**config.mk**
```make
export PLATFORM = ihp-sg13g2
export DESIGN_NAME = s38584_n1243_state_wrap
export DESIGN_NICKNAME = d
export VERILOG_FILES = /design/src/rtl/s38584_n1243_state_wrap.sv
export SDC_FILE = /design/constraint.sdc
export NUM_CORES = 1
export LEC_CHECK = 0
export ABC_AREA = 1
export BUFFER_PORTS_ARGS = -buffer_cell sg13g2_buf_1
export CAP_MARGIN = 20
export CORE_MARGIN = 20
export CORE_UTILIZATION = 56
export CTS_CLUSTER_SIZE = 6
export DETAILED_ROUTE_END_ITERATION = 10
export PLACE_DENSITY = 0.94
export SLEW_MARGIN = 20
export SYNTH_ARGS = -nofsm -noshare
export SYNTH_HDL_FRONTEND = slang
export SYNTH_SLANG_ARGS = --single-unit
export TNS_END_PERCENT = 50
```
**constraint.sdc**
```tcl
create_clock -name CK -period 1.7 [get_ports CK]
set_clock_uncertainty 0.05 [all_clocks]
set_input_delay 0.17 -clock CK [delete_from_list [all_inputs] [get_ports CK]]
set_output_delay 0.17 -clock CK [all_outputs]
set_load 0.02 [all_outputs]
```
**src/rtl/s38584_n1243_state_wrap.sv**
```systemverilog
// s38584_n1243_state_wrap
//
// Sequential slice wrapped around the combinational n1243 cone. Holds the
// 20 pseudo-primary state bits that feed the cone and, during RUN, registers
// the cone output n1243 back into g671. State is loaded and unloaded through
// a serial scan chain, so the slice can be compared against the full netlist.
//
// Ports
//   CK          clock, everything on the rising edge
//   RST         synchronous active-high reset
//   start       one-cycle request, only honoured in IDLE
//   run_len     number of functional cycles, captured on an accepted start
//   scan_in     serial load data
//   n1243       next-state value of g671 from the cone, used only in RUN
//   g671..g376  state bits st[0]..st[19] driving the cone
//   scan_out    serial unload data, always st[19]
//   busy        high in every state except IDLE
//   done        one-cycle completion pulse
//   toggle_cnt  saturating count of g671 changes during RUN
//   fsm_state   current FSM state, for observation only
//
// Handshake: start is accepted only on a rising edge where the FSM is IDLE
// (busy=0) and RST=0; busy rises on the following cycle and stays high until
// the cycle after done. start while busy is dropped, never queued. done is
// high for exactly one cycle, 20 + run_len + 20 + 1 cycles after acceptance.

module s38584_n1243_state_wrap #(
   parameter int NBITS = 20,  // chain order below is fixed, only 20 is supported
   parameter int CNTW  = 8
) (
   input  logic            CK,
   input  logic            RST,
   input  logic            start,
   input  logic [CNTW-1:0] run_len,
   input  logic            scan_in,
   input  logic            n1243,
   output logic            g671,
   output logic            g703,
   output logic            g676,
   output logic            g504,
   output logic            g499,
   output logic            g650,
   output logic            g661,
   output logic            g728,
   output logic            g718,
   output logic            g655,
   output logic            g645,
   output logic            g528,
   output logic            g681,
   output logic            g699,
   output logic            g490,
   output logic            g482,
   output logic            g385,
   output logic            g358,
   output logic            g370,
   output logic            g376,
   output logic            scan_out,
   output logic            busy,
   output logic            done,
   output logic [CNTW-1:0] toggle_cnt,
   output logic [2:0]      fsm_state
);

   typedef enum logic [2:0] {
      S_IDLE   = 3'd0,
      S_LOAD   = 3'd1,
      S_RUN    = 3'd2,
      S_UNLOAD = 3'd3,
      S_DONE   = 3'd4
   } state_t;

   // The shared counter tracks both shift positions (0..NBITS-1) and run
   // cycles (0..rl-1), so it is CNTW wide; CNTW must cover NBITS-1.
   localparam logic [CNTW-1:0] LAST_SHIFT = CNTW'(NBITS - 1);
   localparam logic [CNTW-1:0] TOG_MAX    = {CNTW{1'b1}};

   state_t           state;
   logic [NBITS-1:0] st;
   logic [CNTW-1:0]  rl;
   logic [CNTW-1:0]  cnt;

   always_ff @(posedge CK) begin
      if (RST) begin
         state      <= S_IDLE;
         st         <= '0;
         rl         <= '0;
         cnt        <= '0;
         toggle_cnt <= '0;
         busy       <= 1'b0;
         done       <= 1'b0;
      end else begin
         done <= 1'b0;
         case (state)
            S_IDLE: begin
               if (start) begin
                  rl         <= run_len;
                  toggle_cnt <= '0;
                  cnt        <= '0;
                  busy       <= 1'b1;
                  state      <= S_LOAD;
               end
            end
            S_LOAD: begin
               // First bit in travels all the way up to st[19].
               st <= {st[NBITS-2:0], scan_in};
               if (cnt == LAST_SHIFT) begin
                  cnt   <= '0;
                  state <= (rl != '0) ? S_RUN : S_UNLOAD;
               end else begin
                  cnt <= cnt + 1'b1;
               end
            end
            S_RUN: begin
               st[0] <= n1243;
               if ((n1243 != st[0]) && (toggle_cnt != TOG_MAX))
                  toggle_cnt <= toggle_cnt + 1'b1;
               // rl is non-zero here, LOAD skips RUN otherwise.
               if (cnt == rl - 1'b1) begin
                  cnt   <= '0;
                  state <= S_UNLOAD;
               end else begin
                  cnt <= cnt + 1'b1;
               end
            end
            S_UNLOAD: begin
               st <= {st[NBITS-2:0], 1'b0};
               if (cnt == LAST_SHIFT) begin
                  cnt   <= '0;
                  done  <= 1'b1;
                  state <= S_DONE;
               end else begin
                  cnt <= cnt + 1'b1;
               end
            end
            S_DONE: begin
               busy  <= 1'b0;
               state <= S_IDLE;
            end
            default: begin
               busy  <= 1'b0;
               state <= S_IDLE;
            end
         endcase
      end
   end

   assign g671 = st[0];
   assign g703 = st[1];
   assign g676 = st[2];
   assign g504 = st[3];
   assign g499 = st[4];
   assign g650 = st[5];
   assign g661 = st[6];
   assign g728 = st[7];
   assign g718 = st[8];
   assign g655 = st[9];
   assign g645 = st[10];
   assign g528 = st[11];
   assign g681 = st[12];
   assign g699 = st[13];
   assign g490 = st[14];
   assign g482 = st[15];
   assign g385 = st[16];
   assign g358 = st[17];
   assign g370 = st[18];
   assign g376 = st[19];

   assign scan_out  = st[NBITS-1];
   assign fsm_state = state;

endmodule

```
**ihp-sg13g2_excerpts/config.mk**
```make
# From ihp-sg13g2/config.mk (excerpt)
# The design's config.mk overrides what is set with ?=.
export DONT_USE_CELLS += \
sg13g2_lgcp_1 \
sg13g2_sighold \
sg13g2_slgcp_1 \
sg13g2_dfrbp_2
export CORE_MARGIN ?= 17.5
export PLACE_DENSITY ?= 0.65
export MIN_ROUTING_LAYER    ?= Metal2
export MAX_ROUTING_LAYER    ?= Metal5
```
**ihp-sg13g2_excerpts/tech.lef**
```lef
# From ihp-sg13g2/lef/sg13g2_tech.lef (excerpt)
LAYER Metal1
  TYPE ROUTING ;
  DIRECTION HORIZONTAL ;
  PITCH 0.42 ;
  WIDTH 0.16 ;
END Metal1
LAYER Metal2
  TYPE ROUTING ;
  DIRECTION VERTICAL ;
  PITCH 0.48 ;
  WIDTH 0.20 ;
END Metal2
LAYER Metal3
  TYPE ROUTING ;
  DIRECTION HORIZONTAL ;
  PITCH 0.42 ;
  WIDTH 0.20 ;
END Metal3
LAYER Metal4
  TYPE ROUTING ;
  DIRECTION VERTICAL ;
  PITCH 0.48 ;
  WIDTH 0.20 ;
END Metal4
LAYER Metal5
  TYPE ROUTING ;
  DIRECTION HORIZONTAL ;
  PITCH 0.42 ;
  WIDTH 0.20 ;
END Metal5
# From ihp-sg13g2/lef/sg13g2_stdcell.lef (excerpt)
SITE CoreSite
  CLASS CORE ;
  SIZE 0.48 BY 3.78 ;
END CoreSite
```
**ihp-sg13g2_excerpts/setRC.tcl**
```tcl
# From ihp-sg13g2/setRC.tcl (excerpt)
# kohm/um and pF/um, for estimates until the routed wires are extracted.
set_layer_rc -layer Metal2 -resistance 2.53519E-03 -capacitance 1.69121E-04
set_layer_rc -layer Metal3 -resistance 1.54329E-03 -capacitance 1.82832E-04
set_layer_rc -layer Metal4 -resistance 6.31424E-04 -capacitance 1.66454E-04
set_layer_rc -layer Metal5 -resistance 6.84051E-04 -capacitance 8.57431E-05
set_wire_rc -signal -resistance 2.07259E-03 -capacitance 1.73072E-04
set_wire_rc -clock -resistance 2.48603E-03 -capacitance 1.44812E-04
```
**ihp-sg13g2_excerpts/cells.lib**
```liberty
/* Excerpt of the cell library that the flow read, with its values unchanged. Cells: for some kinds
   of gate, the type with the most total area after synthesis (run 1). It also covers part of the
   worst setup path after layout (run 1). Delay tables are given for some arcs of that path. The
   other tables are samples, cut to their first index points. Other cells, attributes and tables are
   omitted. */
/* ihp-sg13g2/lib/sg13g2_stdcell_typ_1p20V_25C.lib */
library (sg13g2_stdcell_typ_1p20V_25C) {
  delay_model : table_lookup;
  capacitive_load_unit (1,pf);
  leakage_power_unit : "1pW";
  time_unit : "1ns";
  voltage_unit : "1V";
  nom_temperature : 25;
  nom_voltage : 1.2;
  operating_conditions (sg13g2_stdcell_typ_1p20V_25C) {
    process : 1;
    temperature : 25;
    voltage : 1.2;
  }
  lu_table_template (TIMING_DELAY_7x7ds1) {
    variable_1 : input_net_transition;
    variable_2 : total_output_net_capacitance;
  }
  power_lut_template (passive_POWER_7x1ds1) {
    variable_1 : input_transition_time;
  }
  cell (sg13g2_a21oi_1) {
    area : 9.072;
    cell_leakage_power : 114.477;
    pin (Y) {
      direction : "output";
      function : "!((A1*A2)+B1)";
    }
    pin (A1) {
      direction : "input";
      capacitance : 0.00301392;
      rise_capacitance : 0.00298592;
      fall_capacitance : 0.00304192;
    }
    pin (A2) {
      direction : "input";
      capacitance : 0.00304949;
      rise_capacitance : 0.00309582;
      fall_capacitance : 0.00300316;
    }
    pin (B1) {
      direction : "input";
      capacitance : 0.00287829;
      rise_capacitance : 0.0029488;
      fall_capacitance : 0.00280779;
    }
  }
  cell (sg13g2_dfrbpq_1) {
    area : 48.9888;
    cell_leakage_power : 510.516;
    pin (Q) {
      direction : "output";
      function : "IQ";
    }
    pin (CLK) {
      direction : "input";
      capacitance : 0.00276968;
      rise_capacitance : 0.00296935;
      fall_capacitance : 0.00253673;
      internal_power () {
        rise_power (passive_POWER_7x1ds1) {
          index_1 ("0.0186, 0.0966");
          values ( \
            "0.0110468, 0.0106605" \
          );
        }
      }
    }
    pin (D) {
      direction : "input";
      capacitance : 0.00141962;
      rise_capacitance : 0.00140953;
      fall_capacitance : 0.00142972;
    }
    pin (RESET_B) {
      direction : "input";
      capacitance : 0.00508666;
      rise_capacitance : 0.00509659;
      fall_capacitance : 0.00507838;
    }
    ff (IQ,IQN) {
      clear : "RESET_B'";
      clocked_on : "CLK";
      next_state : "D";
    }
  }
  cell (sg13g2_inv_2) {
    area : 7.2576;
    pin (Y) {
      direction : "output";
      function : "!(A)";
      timing () {
        related_pin : "A";
        timing_sense : negative_unate;
        timing_type : combinational;
        cell_fall (TIMING_DELAY_7x7ds1) {
          index_1 ("0.0186, 0.0966, 0.174, 0.3294, 0.6408, 1.263, 2.5074");
          index_2 ("0.001, 0.0468, 0.078, 0.1296, 0.216, 0.36, 0.6");
          values ( \
            "0.0173028, 0.0716669, 0.106156, 0.163123, 0.258475, 0.417396, 0.68226", \
            "0.0342181, 0.117249, 0.15504, 0.213225, 0.308645, 0.46743, 0.732307", \
            "0.0429622, 0.15119, 0.195612, 0.259395, 0.357625, 0.516723, 0.781222", \
            "0.0539328, 0.201876, 0.259013, 0.336465, 0.4471, 0.613105, 0.878538", \
            "0.0687964, 0.27678, 0.354385, 0.456963, 0.594909, 0.787725, 1.07158", \
            "0.0883517, 0.380479, 0.491683, 0.632519, 0.819937, 1.06572, 1.40555", \
            "0.113438, 0.515765, 0.676644, 0.88139, 1.14059, 1.48104, 1.92428" \
          );
        }
      }
    }
    pin (A) {
      direction : "input";
      capacitance : 0.00567488;
      rise_capacitance : 0.0057764;
      fall_capacitance : 0.00557335;
    }
  }
  cell (sg13g2_nand2_1) {
    area : 7.2576;
    cell_leakage_power : 81.2456;
    pin (Y) {
      direction : "output";
      function : "!(A*B)";
    }
    pin (A) {
      direction : "input";
      capacitance : 0.00288593;
      rise_capacitance : 0.00292764;
      fall_capacitance : 0.00284422;
    }
    pin (B) {
      direction : "input";
      capacitance : 0.00297812;
      rise_capacitance : 0.00309603;
      fall_capacitance : 0.0028602;
    }
  }
  cell (sg13g2_o21ai_1) {
    area : 9.072;
    cell_leakage_power : 126.64;
    pin (Y) {
      direction : "output";
      function : "!((A1+A2)*B1)";
    }
    pin (A1) {
      direction : "input";
      capacitance : 0.00337155;
      rise_capacitance : 0.00346418;
      fall_capacitance : 0.00327892;
    }
    pin (A2) {
      direction : "input";
      capacitance : 0.0033406;
      rise_capacitance : 0.00352754;
      fall_capacitance : 0.00315366;
    }
    pin (B1) {
      direction : "input";
      capacitance : 0.00320963;
      rise_capacitance : 0.00329962;
      fall_capacitance : 0.00311964;
    }
  }
  cell (sg13g2_xnor2_1) {
    area : 14.5152;
    pin (Y) {
      direction : "output";
      function : "!(A^B)";
      timing () {
        related_pin : "B";
        timing_sense : non_unate;
        timing_type : combinational;
        cell_rise (TIMING_DELAY_7x7ds1) {
          index_1 ("0.0186, 0.0966, 0.174, 0.3294, 0.6408, 1.263, 2.5074");
          index_2 ("0.001, 0.0234, 0.039, 0.0648, 0.108, 0.18, 0.3");
          values ( \
            "0.04714, 0.18021, 0.270233, 0.418857, 0.667403, 1.08137, 1.77114", \
            "0.0754391, 0.216223, 0.306536, 0.455278, 0.70431, 1.11826, 1.80917", \
            "0.0931871, 0.250497, 0.341779, 0.490536, 0.739384, 1.15429, 1.84316", \
            "0.117208, 0.310498, 0.410206, 0.56315, 0.812356, 1.22616, 1.91621", \
            "0.149833, 0.402467, 0.524303, 0.697577, 0.959387, 1.37655, 2.06584", \
            "0.191337, 0.52849, 0.685582, 0.903255, 1.20989, 1.66133, 2.36013", \
            "0.243792, 0.692733, 0.905899, 1.19166, 1.58563, 2.13011, 2.91259" \
          );
        }
      }
    }
    pin (A) {
      direction : "input";
      capacitance : 0.00562179;
      rise_capacitance : 0.00565498;
      fall_capacitance : 0.0055886;
    }
    pin (B) {
      direction : "input";
      capacitance : 0.00508831;
      rise_capacitance : 0.00510961;
      fall_capacitance : 0.00506701;
    }
  }
}
```
Word-level counts from Yosys, hierarchy flattened

Index checks and enable logic that the tools add are counted.

ROM bits: 0
Register bits: 49
Output and inout port bits: 34
RAM bits: 0
Memories: 0
Latch bits: 0
Word-level logic and storage cells: 55
Input port bits: 13

$mul: 0
Magnitude comparators: 0
Eq/ne operators: 12
Divide/modulo/power cells: 0
Reduce and logical (&&, ||, !) cells: 14
Bitwise logic cells: 2
Add/sub/neg operators: 3
Mux-type cells: 16
Shifts and indexed selects: 0

Operators by type and width:

| operator              | count |
|---|---|
| $mux W8               | 4 |
| $pmux W8 S3           | 1 |
| $add A8 B1 Y8 const B | 2 |
| $pmux W8 S2           | 1 |
| $mux W3               | 4 |
| $pmux W3 S4           | 1 |
| $ne A2 B2 Y1 const B  | 5 |
| $eq A8 B5 Y1 const B  | 1 |
| $eq A8 B8 Y1          | 1 |
| $ne A8 B8 Y1 const B  | 1 |
| $reduce_bool A8 Y1    | 1 |
| $sub A8 B1 Y8 const B | 1 |
| $eq A3 B2 Y1 const B  | 2 |
| $reduce_and A2 Y1     | 3 |
| $reduce_bool A3 Y1    | 2 |
| $reduce_and A4 Y1     | 1 |
| $reduce_or A2 Y1      | 2 |
| $eq A3 B1 Y1 const B  | 1 |
| $logic_not A3 Y1      | 1 |
| $mux W1               | 3 |
| $pmux W1 S3           | 1 |
| $reduce_and A3 Y1     | 1 |
| $reduce_or A3 Y1      | 1 |
| $not A1 Y1            | 2 |
| 4 further kinds       | 4 |

Logic depth before layout (Yosys ltp)

Gate-level depths: netlist (run 1).

Depth in word-level cells: 4
Mapped depth: 15
Gate-level depth less buffers: 15

Least setup slack after synthesis (run 1)

No wires, ideal clock.

Path kind: register to register
Start point: register toggle_cnt[1]
End point: register toggle_cnt[1]
Setup slack: 0.320 ns
Setup time: 0.125 ns
Data arrival time: 1.204 ns
Clock period less this slack: 1.380 ns
Cell stages (with the launch flop): 14
Path buffers: 0
Required time: 1.525 ns
Path through: dfrbpq_1 nand2_1 nor2_1 nand2_1 nor2b_2 nand2_1 nor2b_1 inv_1 nor2b_1 o21ai_1 nand2_2 inv_2 o21ai_1 a21oi_1

Word-level cells in the longest chain between the ends: 4
Elaborated cells on any way between the ends: 7
Those cells by class: add/sub (1); eq/ne (2); mux (2); reduce/logical (2)

Ends and longest elaborated chain:

| what                                                                  | line | source |
|---|---|---|
| start, declared                                                       | 60   | `output logic [CNTW-1:0] toggle_cnt,` |
| start signal, assigned                                                | 116  | `toggle_cnt <= toggle_cnt + 1'b1;` |
| parallel branches: the longest is 4 deep, another holds $add A8 B1 Y8 | n/a  |  |

Several ways; the timed one is not identified. The select of a mux whose other input is x is not followed.
A chain may end at the register's enable or synchronous reset.

Worst setup path after layout (run 1)

Start point: register rl[1]
End point: register cnt[5]

Word-level cells in the longest chain between the ends: 4

Ends and longest elaborated chain:

| what                   | line | source |
|---|---|---|
| start, declared        | 79   | `logic [CNTW-1:0] rl;` |
| start signal, assigned | 96   | `rl <= run_len;` |
| $sub A8 B1 Y8          | 118  | `if (cnt == rl - 1'b1) begin` |
| $eq A8 B8 Y1           | 118  |  |
| $mux W8                | 118  |  |
| $pmux W8 S3            | 93   | `case (state)` |
| end signal, assigned   | 110  | `cnt <= cnt + 1'b1;` |
| end signal, assigned   | 122  | `cnt <= cnt + 1'b1;` |
| end signal, assigned   | 132  | `cnt <= cnt + 1'b1;` |
| end, declared          | 80   | `logic [CNTW-1:0] cnt;` |

No other way between the ends.

The excerpt's cells in the synthesized netlist (run 1)

Instances and area:

| library cell                  | count | area of all instances (um2) |
|---|---|---|
| dfrbpq_1                      | 49    | 2400.5 |
| a21oi_1                       | 47    | 426.4 |
| o21ai_1                       | 36    | 326.6 |
| nand2_1                       | 43    | 312.1 |
| xnor2_1                       | 10    | 145.2 |
| inv_2                         | 2     | 14.5 |
| types not in the excerpt (17) | 112   | 889.0 |
| all cells                     | 299   | 4514.2 |

Cell delays on the worst setup path of the routed design (run 1)

With extracted wires. A load is pins plus wire; the timer also models wire resistance, so a delay can differ from the table's value at that load.

Path kind: register to register
Launch clock arrival: 0.2317 ns

Arc by arc:

| library cell | pins     | edge in and out | wire delay to the input (ns) | slew at the input (ns) | fanout | load capacitance (pF) | arc delay (ns) | output arrival (ns) |
|---|---|---|---|---|---|---|---|---|
| dfrbpq_2     | CLK to Q | rise to fall    | 0.0000                       | 0.0480                 | 4      | 0.0185                | 0.2048         | 0.4365 |
| nor2_2       | A to Y   | fall to rise    | 0.0001                       | 0.0411                 | 3      | 0.0146                | 0.0879         | 0.5246 |
| nand3_1      | C to Y   | rise to fall    | 0.0002                       | 0.0788                 | 3      | 0.0181                | 0.1833         | 0.7081 |
| nor2_2       | A to Y   | fall to rise    | 0.0004                       | 0.1715                 | 3      | 0.0192                | 0.1435         | 0.8519 |
| nand3_1      | C to Y   | rise to fall    | 0.0003                       | 0.1088                 | 2      | 0.0152                | 0.1757         | 1.0279 |
| nand2_1      | B to Y   | fall to rise    | 0.0001                       | 0.1489                 | 1      | 0.0102                | 0.1006         | 1.1287 |
| nand2_2      | B to Y   | rise to fall    | 0.0002                       | 0.0752                 | 1      | 0.0076                | 0.0664         | 1.1952 |
| xnor2_1      | B to Y   | fall to rise    | 0.0001                       | 0.0435                 | 1      | 0.0056                | 0.0839         | 1.2792 |
| nand2_1      | A to Y   | rise to fall    | 0.0001                       | 0.0801                 | 1      | 0.0085                | 0.0843         | 1.3636 |
| nand2_2      | A to Y   | fall to rise    | 0.0001                       | 0.0672                 | 5      | 0.0254                | 0.0751         | 1.4388 |
| inv_2        | A to Y   | rise to fall    | 0.0002                       | 0.0684                 | 2      | 0.0102                | 0.0427         | 1.4816 |
| o21ai_1      | A2 to Y  | fall to rise    | 0.0000                       | 0.0291                 | 1      | 0.0056                | 0.0953         | 1.5770 |
| buf_2        | A to X   | rise to rise    | 0.0001                       | 0.0944                 | 5      | 0.0317                | 0.1400         | 1.7170 |
| nor2_2       | B to Y   | rise to fall    | 0.0004                       | 0.0750                 | 1      | 0.0053                | 0.0416         | 1.7589 |

Data arrival time: 1.7590 ns
Required time: 1.7676 ns
Setup slack: 0.0086 ns

==> results of run 1 <==
-- worst max-delay path by stage --
stage | from | endpoint | slack [ns] | depth (start not counted)
4_1_cts | toggle_cnt[1] | toggle_cnt[6] | 0.03 | 14
2_1_floorplan | toggle_cnt[1] | toggle_cnt[1] | 0.32 | 13
6_report | rl[1] | cnt[5] | 0.009 | 13
3_5_place_dp | toggle_cnt[1] | toggle_cnt[6] | 0.08 | 14
3_3_place_gp | toggle_cnt[0] | toggle_cnt[7] | 0.18 | 14
5_1_grt | rl[1] | cnt[5] | -0.10 | 17
-- power breakdown --
| group | switching [W] | internal, W |
|---|---|---|
| Clock | 0.000261 | 0.000208 |
| Combinational | 0.000632 | 0.000308 |
| Sequential | 0.0000994 | 0.00184 |
-- cell type report --
| type | instances | area share (%) |
|---|---|---|
| sequential | 49 | 43.4 |
| timing repair buffer | 73 | 9.65 |
| multi-input combinational | 199 | 33.4 |
| inverter | 40 | 4.04 |
| tie | 49 | 6.43 |
| clock inverter | 7 | 0.689 |
| clock buffer | 9 | 2.36 |
-- worst min-delay path, stage by stage --
cell and delay, ns:
buf_1 0.05, o21ai_1 0.09, a21oi_1 0.03
-- state kept, by name (all words and copies together), names as in the netlist --
signal,cells
busy,1
done,1
cnt,8
rl,8
toggle_cnt,8
st,20
fsm_state,3
-- cell usage in the layout (no fill, tap or decap), types with 4 or more instances in the layout --
cell type,count
buf_1,71
inv_1,44
buf_4,9
tiehi,49
nand2_1,36
nor3_1,8
xnor2_1,10
nor2_2,6
nor2_1,16
dfrbpq_1,48
nand3_1,10
a21oi_1,47
nand2_2,10
o21ai_1,36
xor2_1,4
nand4_1,4
-- cell families (layout without fill, tap and decap cells) --
kind of cell / after synthesis / count (layout)
simple gates: 101 / 101
compound gates: 84 / 84
buf+inv: 50 / 129
flops: 49 / 49
xor+xnor: 14 / 14
other cells: 1 / 49
-- metrics by stage --
stage / area [um^2] / hold slack [ns]
after floorplan: 4860 / 0.179
after global placement: 5240 / 0.235
after detailed placement: 5240 / 0.240
after CTS: 5410 / 0.0828
after global routing: 5530 / 0.0768
final: 5530 / 0.0868
-- timing repair --
action,CTS,global route
pin swaps,0,10
setup endpoints to repair,2,19
hold endpoints to repair,0,0
setup buffers,0,9
resized for setup,1,15
-- per-layer routing --
layer   wire length, um  share of wire [%]
Metal4              510                5.5
Metal2             5170                 56
Metal5               16               0.17
Metal3             3570                 39
==> results.md, run 1 <==
* Status: completed
* IO buf count at 46
* DP Worst Slack at 0.0828 ns
* Xor-xnor portion of the synthesized cell area at 4.50%
* Initial drt markers at 191
* CP most frequent cell: nor2_2
* Global-route wire length before repair at 14000 um
* Average wire per standard cell at 21.8 um
* Post-synth top area cell: dfrbpq_1
* Seq/Total Area, Yosys at 53.2%
* R2R setup slack at 0.009 ns
* Io pins at 47
* Syn. warnings at 1
* Fin util at 71.2%
* Die area at 0.0168 mm^2
* Commonest cells post-synth: dfrbpq_1, a21oi_1, nand2_1
* Final Max Tran Viols at 0
* Drt pass-1 iters at 4
* Pins over their fanout limit at 0
* Clock Latency Late Sink at 0.24 ns
* Total standard cell area after synthesis at 0.00451 mm^2
* Main flop type after synthesis: dfrbpq_1
* CP Cell Sequence: nor2_2 -> nand3_1 -> nor2_2 -> nand3_1 -> nand2_1 -> nand2_2 -> xnor2_1 -> nand2_1 -> nand2_2 -> inv_2 -> o21ai_1 -> buf_2 -> nor2_2
* Fin crit share at 99.5%
* Max Clock Freq at 591 MHz
* Die Span X at 130 um
* Power per Cell Area at 605 mW/mm^2
* Final #Nets at 434
* Reg2reg start: rl[1]
* Worst slew pin tran at 0.220 ns
* Max stage delay on crit path at 0.20 ns
* Multiplexer area fraction after synthesis at 0%
* Worst setup EP type: flip-flop
* Cell variety after synth at 23
* Sequential cell area at 0.00240 mm^2
* Unrepaired setup endpoints after global routing: true
* Worst R2R Path Depth at 13
* Core area at 0.00776 mm^2
* H-tree Lvls at 3
* Footprint of the multi-input gates at 0.00185 mm^2
* CTS tree: built
* Setup CP Type: reg2reg
* Fin worst setup slack at 0.00860 ns
* Synth top area share at 53.2%
* Synthesized flop and latch total at 49
* TritonCTS buffer count at 9
* Fin cells at 426
* ANT nets after route at 0
* Slowest cell on the critical path: dfrbpq_2
* Hold_buf cts at 0
* Crit path arrival time at 1.76 ns
* Final WL at 9270 um
* Tapcells at 0
* Busiest grt layer: Metal2
* Setup crit start kind: flip-flop
* Die span in y at 130 um
* Vias in the first global route at 2243
* Worst Min Path Start: run_len[0]
* Count leader, synth: dfrbpq_1
* Compound-Gate Fraction of Synth Area at 16.9%
* Initial antenna violation count at 0
* Clock buffer depth at 2
* Worst-path maximum fanout at 5
* Largest net degree at the start of global routing at 9
* Leak at 169 nW
* Cell Rows at 23
* GRT Residual Overflow at 0
* Mapped Cells at 299
* Clock slew at reported path FFs at 0.05 ns
* Inst Count DP at 401
* Metal3 usage at 10.0%
* R2R Path End: cnt[5]
* Setup Viol. Count Final at 0
* Worst VDD drop at 6970 uV
* Total Power at 0.00335 W
* WHS Path Cells at 3
* Diode count at 0
* Setup_tns at 0 ns
* Crit-path leading delay family: simple AND/OR/NAND/NOR gates
* Clock tree root buffer cell: buf_4
* Detail Placement HPWL at 6830 um
* Starting Density at 58.2%
* Global router's overall resource usage at 7.23%
* Metal4 Track Usage GR at 0%
* Max-cap viol count at 0
* DR vias/cell at 5.63
* Min-Delay Endpoint: rl[0]
* Final Hold Viols at 0
* Worst path bufs/invs at 2
* Simple-gate area share of the yosys netlist at 18.4%
* CTS sink cnt at 49
* Synth top area cells: dfrbpq_1, a21oi_1, o21ai_1
* Largest family of logic cells by synthesized area: simple AND/OR/NAND/NOR gates
* GRT Metal2 Usage at 20.3%
* # fillers at 344
* Final Critical Period at 1.69 ns
* Relative slew slack at 91.2%
* Hold WC Path Type: in2reg
* Syn_area_per_cell at 15.1 um^2
* GP Congestion at 0.528
* Via count at 2399
* Area Overhead vs Synth at 22.5%
* Residual DRC at 0
* Layout cell share with drive strength beyond 1 at 7.98%
* WP data required at 1.77 ns
Power figures use the tool's default switching activity.
==> run 2, diff against run 1 <==
--- a/config.mk
+++ b/config.mk
@@ -12,7 +12,9 @@
 export CORE_UTILIZATION = 56
 export CTS_CLUSTER_SIZE = 6
 export DETAILED_ROUTE_END_ITERATION = 10
-export PLACE_DENSITY = 0.94
+export GPL_TIMING_DRIVEN = 0
+export MAX_ROUTING_LAYER = Metal4
+export PLACE_DENSITY = 0.82
 export SLEW_MARGIN = 20
 export SYNTH_ARGS = -nofsm -noshare
 export SYNTH_HDL_FRONTEND = slang
==> run 2 against run 1 <==
Compared with the run above: design area decreased by 0.26%; critical path depth is 1 higher; non-clock buffer count fell by 1; combinational power is 5.0% lower; sequential cell count is the same; sequential power is essentially flat; final cell count down 0.23%.
==> results.md, run 2 (synthesis results as in run 1) <==
* Status: completed
* Io pins at 47 (unchanged)
* # fillers at 384 (+12%)
* Crit path arrival time at 1.59 ns (-0.17 ns)
* H-tree Lvls at 3 (unchanged)
* Cell Rows at 23 (unchanged)
* Clock tree root buffer cell: buf_4
* Drt pass-1 iters at 4 (unchanged)
* Max-cap viol count at 0 (unchanged)
* Commonest non-fill, non-tap cell in the layout: buf_1
* Vias in the first global route at 2232 (-0.49%)
* Leak at 162 nW (-3.9%)
* Via count at 2228 (-7.1%)
* Power per Cell Area at 597 mW/mm^2 (-1.3%)
* Largest net degree at the start of global routing at 9 (unchanged)
* Largest register FFs at 20 (unchanged)
* Setup Viol. Count Final at 0 (unchanged)
* Die area at 0.0168 mm^2 (unchanged)
* Footprint of the multi-input gates at 0.00182 mm^2 (-1.6%)
* Layout cell share with drive strength beyond 1 at 7.06% (-0.92 points)
* Final Critical Period at 1.54 ns (-0.152 ns)
* Pins over their fanout limit at 0 (unchanged)
* Starting Density at 58.2% (unchanged)
* Setup crit start kind: flip-flop
* WP data required at 1.75 ns (-0.02 ns)
* Metal2 wire length at 4680 um (-9.6%)
* Inst Count DP at 404 (+0.75%)
* Initial drt markers at 95 (-50%)
* Unrepaired setup endpoints after global routing: false
* ANT nets after route at 0 (unchanged)
* Die span in y at 130 um (unchanged)
* Global router's overall resource usage at 10.1% (+2.9 points)
* Residual DRC at 0 (unchanged)
* Detail Placement HPWL at 6800 um (-0.41%)
* Diode count at 0 (unchanged)
* Most frequent cells in the layout: buf_1, tiehi, dfrbpq_1
* Hold WC Path Type: in2reg
* Clock buffer depth at 2 (unchanged)
* Core area at 0.00776 mm^2 (unchanged)
* Fin cells at 425 (-0.23%)
* Min Hold Slack at 0.0670 ns (-0.0198 ns)
* Final WL at 8480 um (-8.5%)
* Clock Latency Late Sink at 0.23 ns (about the same)
* CTS tree: built
* Worst-path maximum fanout at 8 (+3)
* TritonCTS buffer count at 9 (unchanged)
* Worst VDD drop at 5730 uV (-18%)
* Worst setup EP type: flip-flop
* Sequential cell area at 0.00240 mm^2 (unchanged)
* Worst slew pin tran at 0.237 ns (+0.0161 ns)
* Relative slew slack at 90.6% (-0.64 points)
* Final Max Tran Viols at 0 (unchanged)
* DR vias/cell at 5.24 (-6.9%)
* Final #Nets at 433 (-0.23%)
* Initial antenna violation count at 0 (unchanged)
* Die Span X at 130 um (unchanged)
* Clock slew at reported path FFs at 0.05 ns (about the same)
* IO buf count at 46 (unchanged)
* Area Overhead vs Synth at 22.2%
* Metal3 wire length at 3530 um (-1.1%)
* CTS sink cnt at 49 (unchanged)
* Reg with most FFs: st
* Final Hold Viols at 0 (unchanged)
* Tapcells at 0 (unchanged)
* GRT Residual Overflow at 0 (unchanged)
* GP Congestion at 0.648 (+23%)
* Setup CP Type: reg2reg
* Fin crit share at 90.5% (-9.0 points)
* Global-route wire length before repair at 13900 um (-0.87%)
* Max Clock Freq at 650 MHz (+9.9%)
* DR WL Metal4 at 273 um (-46%)
* Average wire per standard cell at 20.0 um (-8.3%)
==> run 2: cell count changes in the layout (fill, tap and decap cells not counted), moves of 2 or more <==
cell     delta
buf_1       -4
buf_2       +2
nand2_1     +5
nand2_2     -5
nor2_1      +2
nor2_2      -2
==> run 2: final timing paths <==
kind,start,end,slack [ns],cells past startpoint
worst max-delay path,toggle_cnt[1],toggle_cnt[7],0.16,14
worst min-delay path,RST,toggle_cnt[3],0.07,2
worst min register to register,toggle_cnt[6],toggle_cnt[6],0.25,2
worst max register to register,toggle_cnt[1],toggle_cnt[7],0.16,14
==> run 2: worst max-delay path, cell delays in order (launching register included) <==
cell and delay (ns):
dfrbpq_1 0.22, nand2_2 0.08, nor2_2 0.09, nand2_2 0.08, nor2b_2 0.08, nand2_1 0.11
nor2b_1 0.11, inv_1 0.06, nor2b_1 0.07, o21ai_1 0.08, nand2_2 0.08, inv_2 0.05
buf_2 0.11, a21oi_1 0.09, nor3_1 0.05
==> run 2: area by class of cell <==
class	count	area share, %
Clock buffer	9	2.37
Sequential cell	49	43.6
Multi-Input combinational cell	199	33.0
Tie cell	49	6.45
Buffer	10	1.61
Clock inverter	7	0.691
Timing Repair Buffer	62	8.29
Inverter	40	4.08
==> run 2: report_power, final <==
group / switching [W] / internal, W
Sequential: 0.0000959 / 0.00184
Clock: 0.000259 / 0.000208
Combinational: 0.000590 / 0.000303
Total: 0.000945 / 0.00235
==> run 2: per-layer routing <==
metal   GRT usage [%]  up-vias  part of all wire (%)
Metal4              0        0                   3.2
Metal5              -        -                     0
Metal1              -     1223                     -
Metal3           10.7       43                    42
Metal2           19.4      962                    55
==> run 2: stage by stage <==
step                area [um^2]  total power [W]  utilization [%]  TNS [ns]  worst slack (ns)
detailed placement         5280          0.00281             68.0    -0.269           -0.0836
floorplan                  4860          0.00253                -         0             0.320
global route               5520          0.00349             71.1         0           0.00330
global placement           5200          0.00275             66.9         0            0.0630
CTS                        5450          0.00328             70.2  -0.00532          -0.00532
finish                     5520          0.00329             71.1         0             0.161
==> run 2: what timing repair did <==
item,in CTS,in global routing
pin swaps,0,3
resized for setup,2,9
endpoints found under the setup margin,8,24
setup buffers,0,5
hold buffers,0,0
endpoints found under the hold margin,0,0
==> run 3, diff against run 2 <==
--- a/config.mk
+++ b/config.mk
@@ -8,6 +8,7 @@
 export ABC_AREA = 1
 export BUFFER_PORTS_ARGS = -buffer_cell sg13g2_buf_1
 export CAP_MARGIN = 20
+export CORE_ASPECT_RATIO = 0.8
 export CORE_MARGIN = 20
 export CORE_UTILIZATION = 56
 export CTS_CLUSTER_SIZE = 6
==> run 3 against run 2 <==
Compared with the run above: combinational power shrank 0.8%; final cell count is 0.24% lower; core utilization increased by 1.7 points; global-route usage up 0.42 points; fmax is 1.4% lower; design area decreased by 0.46%; sequential share of layout area is 0.17 points higher; via count is essentially flat; critical path depth grew 1; die area grew 0.26%; non-clock buffer count down 1; register-to-register slack worse by 0.02 ns; largest cell class unchanged; highest routed layer unchanged.
==> results.md, run 3 (synthesis results as in run 1) <==
* DR vias/cell at 5.26 (+0.28%)
* Via count at 2229 (+0.045%)
* Clock Latency Late Sink at 0.24 ns (about the same)
* Inst Count DP at 404 (unchanged)
* Starting Density at 59.8% (+1.6 points)
* Footprint of the multi-input gates at 0.00180 mm^2 (-0.80%)
* Io pins at 47 (unchanged)
* Setup crit start kind: flip-flop
* Status: completed
* Sw power at 0.000946 W (+0.19%)
* Internal power at 0.00234 W (-0.25%)
* DP Worst Slack at -0.0294 ns (+0.0542 ns)
* Slowest cell on the critical path: dfrbpq_1
* Crit-path leading delay family: simple AND/OR/NAND/NOR gates
* Metal2 wire length at 4630 um (-0.98%)
* Final Max Tran Viols at 0 (unchanged)
* Fin util at 72.7% (+1.7 points)
* IO buf count at 46 (unchanged)
* Global router's overall resource usage at 10.5% (+0.42 points)
* Metal3 wire length at 3890 um (+10%)
* Most frequent cells in the layout: buf_1, dfrbpq_1, tiehi
* Fin worst setup slack at 0.139 ns (-0.0225 ns)
* Final Critical Period at 1.56 ns (+0.0225 ns)
* Max stage delay on crit path at 0.23 ns (about the same)
* Global-route wire length before repair at 14100 um (+1.4%)
* Sequential cell area at 0.00240 mm^2 (about the same)
* WP data required at 1.77 ns (+0.02 ns)
* Die area at 0.0169 mm^2 (+0.26%)
* Final instance area at 0.00549 mm^2 (-0.46%)
* Worst VDD drop at 4550 uV (-21%)
* Vias in the first global route at 2268 (+1.6%)
* CTS tree: built
* Leak at 151 nW (-7.1%)
* Worst setup EP type: flip-flop
* ANT nets after route at 0 (unchanged)
* Diode count at 0 (unchanged)
* Final Hold Viols at 0 (unchanged)
* Clock share of power at 14.2% (about the same)
* Detail Placement HPWL at 7150 um (+5.2%)
* Comb pwr share at 26.9% (-0.2 points)
* Initial antenna violation count at 0 (unchanged)
* Die span in y at 120 um (-7.3%)
* TritonCTS buffer count at 9 (unchanged)
* GRT Residual Overflow at 0 (unchanged)
* Tapcells at 0 (unchanged)
* Placed cell area at 0.00528 mm^2 (unchanged)
* Hold WC Path Type: in2reg
* Clock tree root buffer cell: buf_4
* CP Cell Sequence: nor2_2 -> nand3_1 -> buf_1 -> nand2_1 -> nand2_1 -> xnor2_1 -> nor2_1 -> nand2_1 -> nor2_1 -> nand2_1 -> nand2_2 -> inv_2 -> o21ai_1 -> buf_2 -> nor2_1
* Unrepaired setup endpoints after global routing: false
* Max Clock Freq at 640 MHz (-1.4%)
* DR WL Metal4 at 235 um (-14%)
* CP most frequent cell: nand2_1
* Commonest non-fill, non-tap cell in the layout: buf_1
* Largest register FFs at 20 (unchanged)
* Clock buffer depth at 2 (unchanged)
* Reg with most FFs: st
* Residual DRC at 0 (unchanged)
* Register share of total power at 58.8% (about the same)
* Core area at 0.00755 mm^2 (-2.8%)
* Switch share at 28.8% (+0.089 points)
* Fin cells at 424 (-0.24%)
* Initial drt markers at 72 (-24%)
* Area Overhead vs Synth at 21.6%
* Worst path bufs/invs at 3 (unchanged)
* R2R setup slack at 0.14 ns (-0.02 ns)
* Final #Nets at 432 (-0.23%)
* Setup CP Type: reg2reg
* Drt pass-1 iters at 4 (unchanged)
* # fillers at 371 (-3.4%)
* Largest net degree at the start of global routing at 9 (unchanged)
* Average wire per standard cell at 20.6 um (+3.4%)
* Clock slew at reported path FFs at 0.05 ns (about the same)
* Worst-path maximum fanout at 5 (-3)
* Relative slew slack at 89.4% (-1.2 points)
* GP Congestion at 0.633 (-2.3%)
* Pins over their fanout limit at 0 (unchanged)
* Power per Cell Area at 599 mW/mm^2 (+0.34%)
* Layout cell share with drive strength beyond 1 at 5.90% (-1.2 points)
* Crit path arrival time at 1.63 ns (+0.04 ns)
* Fin crit share at 91.9% (+1.3 points)
* Max-cap viol count at 0 (unchanged)
* Final WL at 8750 um (+3.2%)
* Die Span X at 140 um (+8.2%)
* CTS sink cnt at 49 (unchanged)
* Hold_buf cts at 0 (unchanged)
* Worst slew pin tran at 0.267 ns (+0.0303 ns)
* Setup Viol. Count Final at 0 (unchanged)
* Cell Rows at 20 (-13%)
* H-tree Lvls at 3 (unchanged)
## run 3: final cells by class
class | count | share of cell area, %
inverters | 40 | 4.06
multi-input cells | 199 | 32.8
clock inverters | 7 | 0.694
clock buffers | 9 | 2.38
plain buffers | 10 | 1.62
repair buffers | 61 | 8.20
tie cells | 49 | 6.48
flip-flops and latches | 49 | 43.7
## run 3: power groups by stage
stage                     clock network (W)  logic, W  registers [W]
after global routing               0.000519  0.000993        0.00195
after detailed placement                  0  0.000857        0.00196
after floorplan                           0  0.000515        0.00202
final                              0.000469  0.000886        0.00194
after global placement                    0  0.000799        0.00195
after CTS                          0.000475  0.000868        0.00194
## run 3: final timing paths
kind / startpoint / end / depth (start not counted)
setup / recovery: rl[1] / cnt[5] / 15
hold / removal: RST / toggle_cnt[4] / 2
setup reg to reg: rl[1] / cnt[5] / 15
hold reg to reg: toggle_cnt[4] / toggle_cnt[4] / 2
## run 3: through the flow
stage	total power (W)	hold slack [ns]	setup TNS [ns]
final	0.00329	0.0608	0
after CTS	0.00328	0.0526	0
after floorplan	0.00253	0.179	0
after global routing	0.00346	0.0551	0
after global placement	0.00275	0.235	0
after detailed placement	0.00282	0.243	-0.0364
## run 3: timing repair
action	in CTS	in global routing
endpoints found under the setup margin	6	24
resized for setup	1	5
setup buffers	1	3
gates cloned	0	0
pin swaps	1	1
## run 3: layer usage
| metal | part of all wire (%) | vias to the layer above | GRT usage (%) |
|---|---|---|---|
| Metal5 | 0 | - | - |
| Metal4 | 2.7 | 0 | 0 |
| Metal3 | 44 | 48 | 11.5 |
| Metal2 | 53 | 964 | 19.7 |
| Metal1 | - | 1217 | - |
## run 3: worst register-to-register path, delay by kind of cell (launching register included)
kind | cells | stage delay (ns)
AOI/OAI and AO/OA | 1 | 0.09
and+or+nand+nor | 10 | 0.74
xor gates and xnor gates | 1 | 0.10
buffers and inverters | 3 | 0.26
DFF | 1 | 0.23
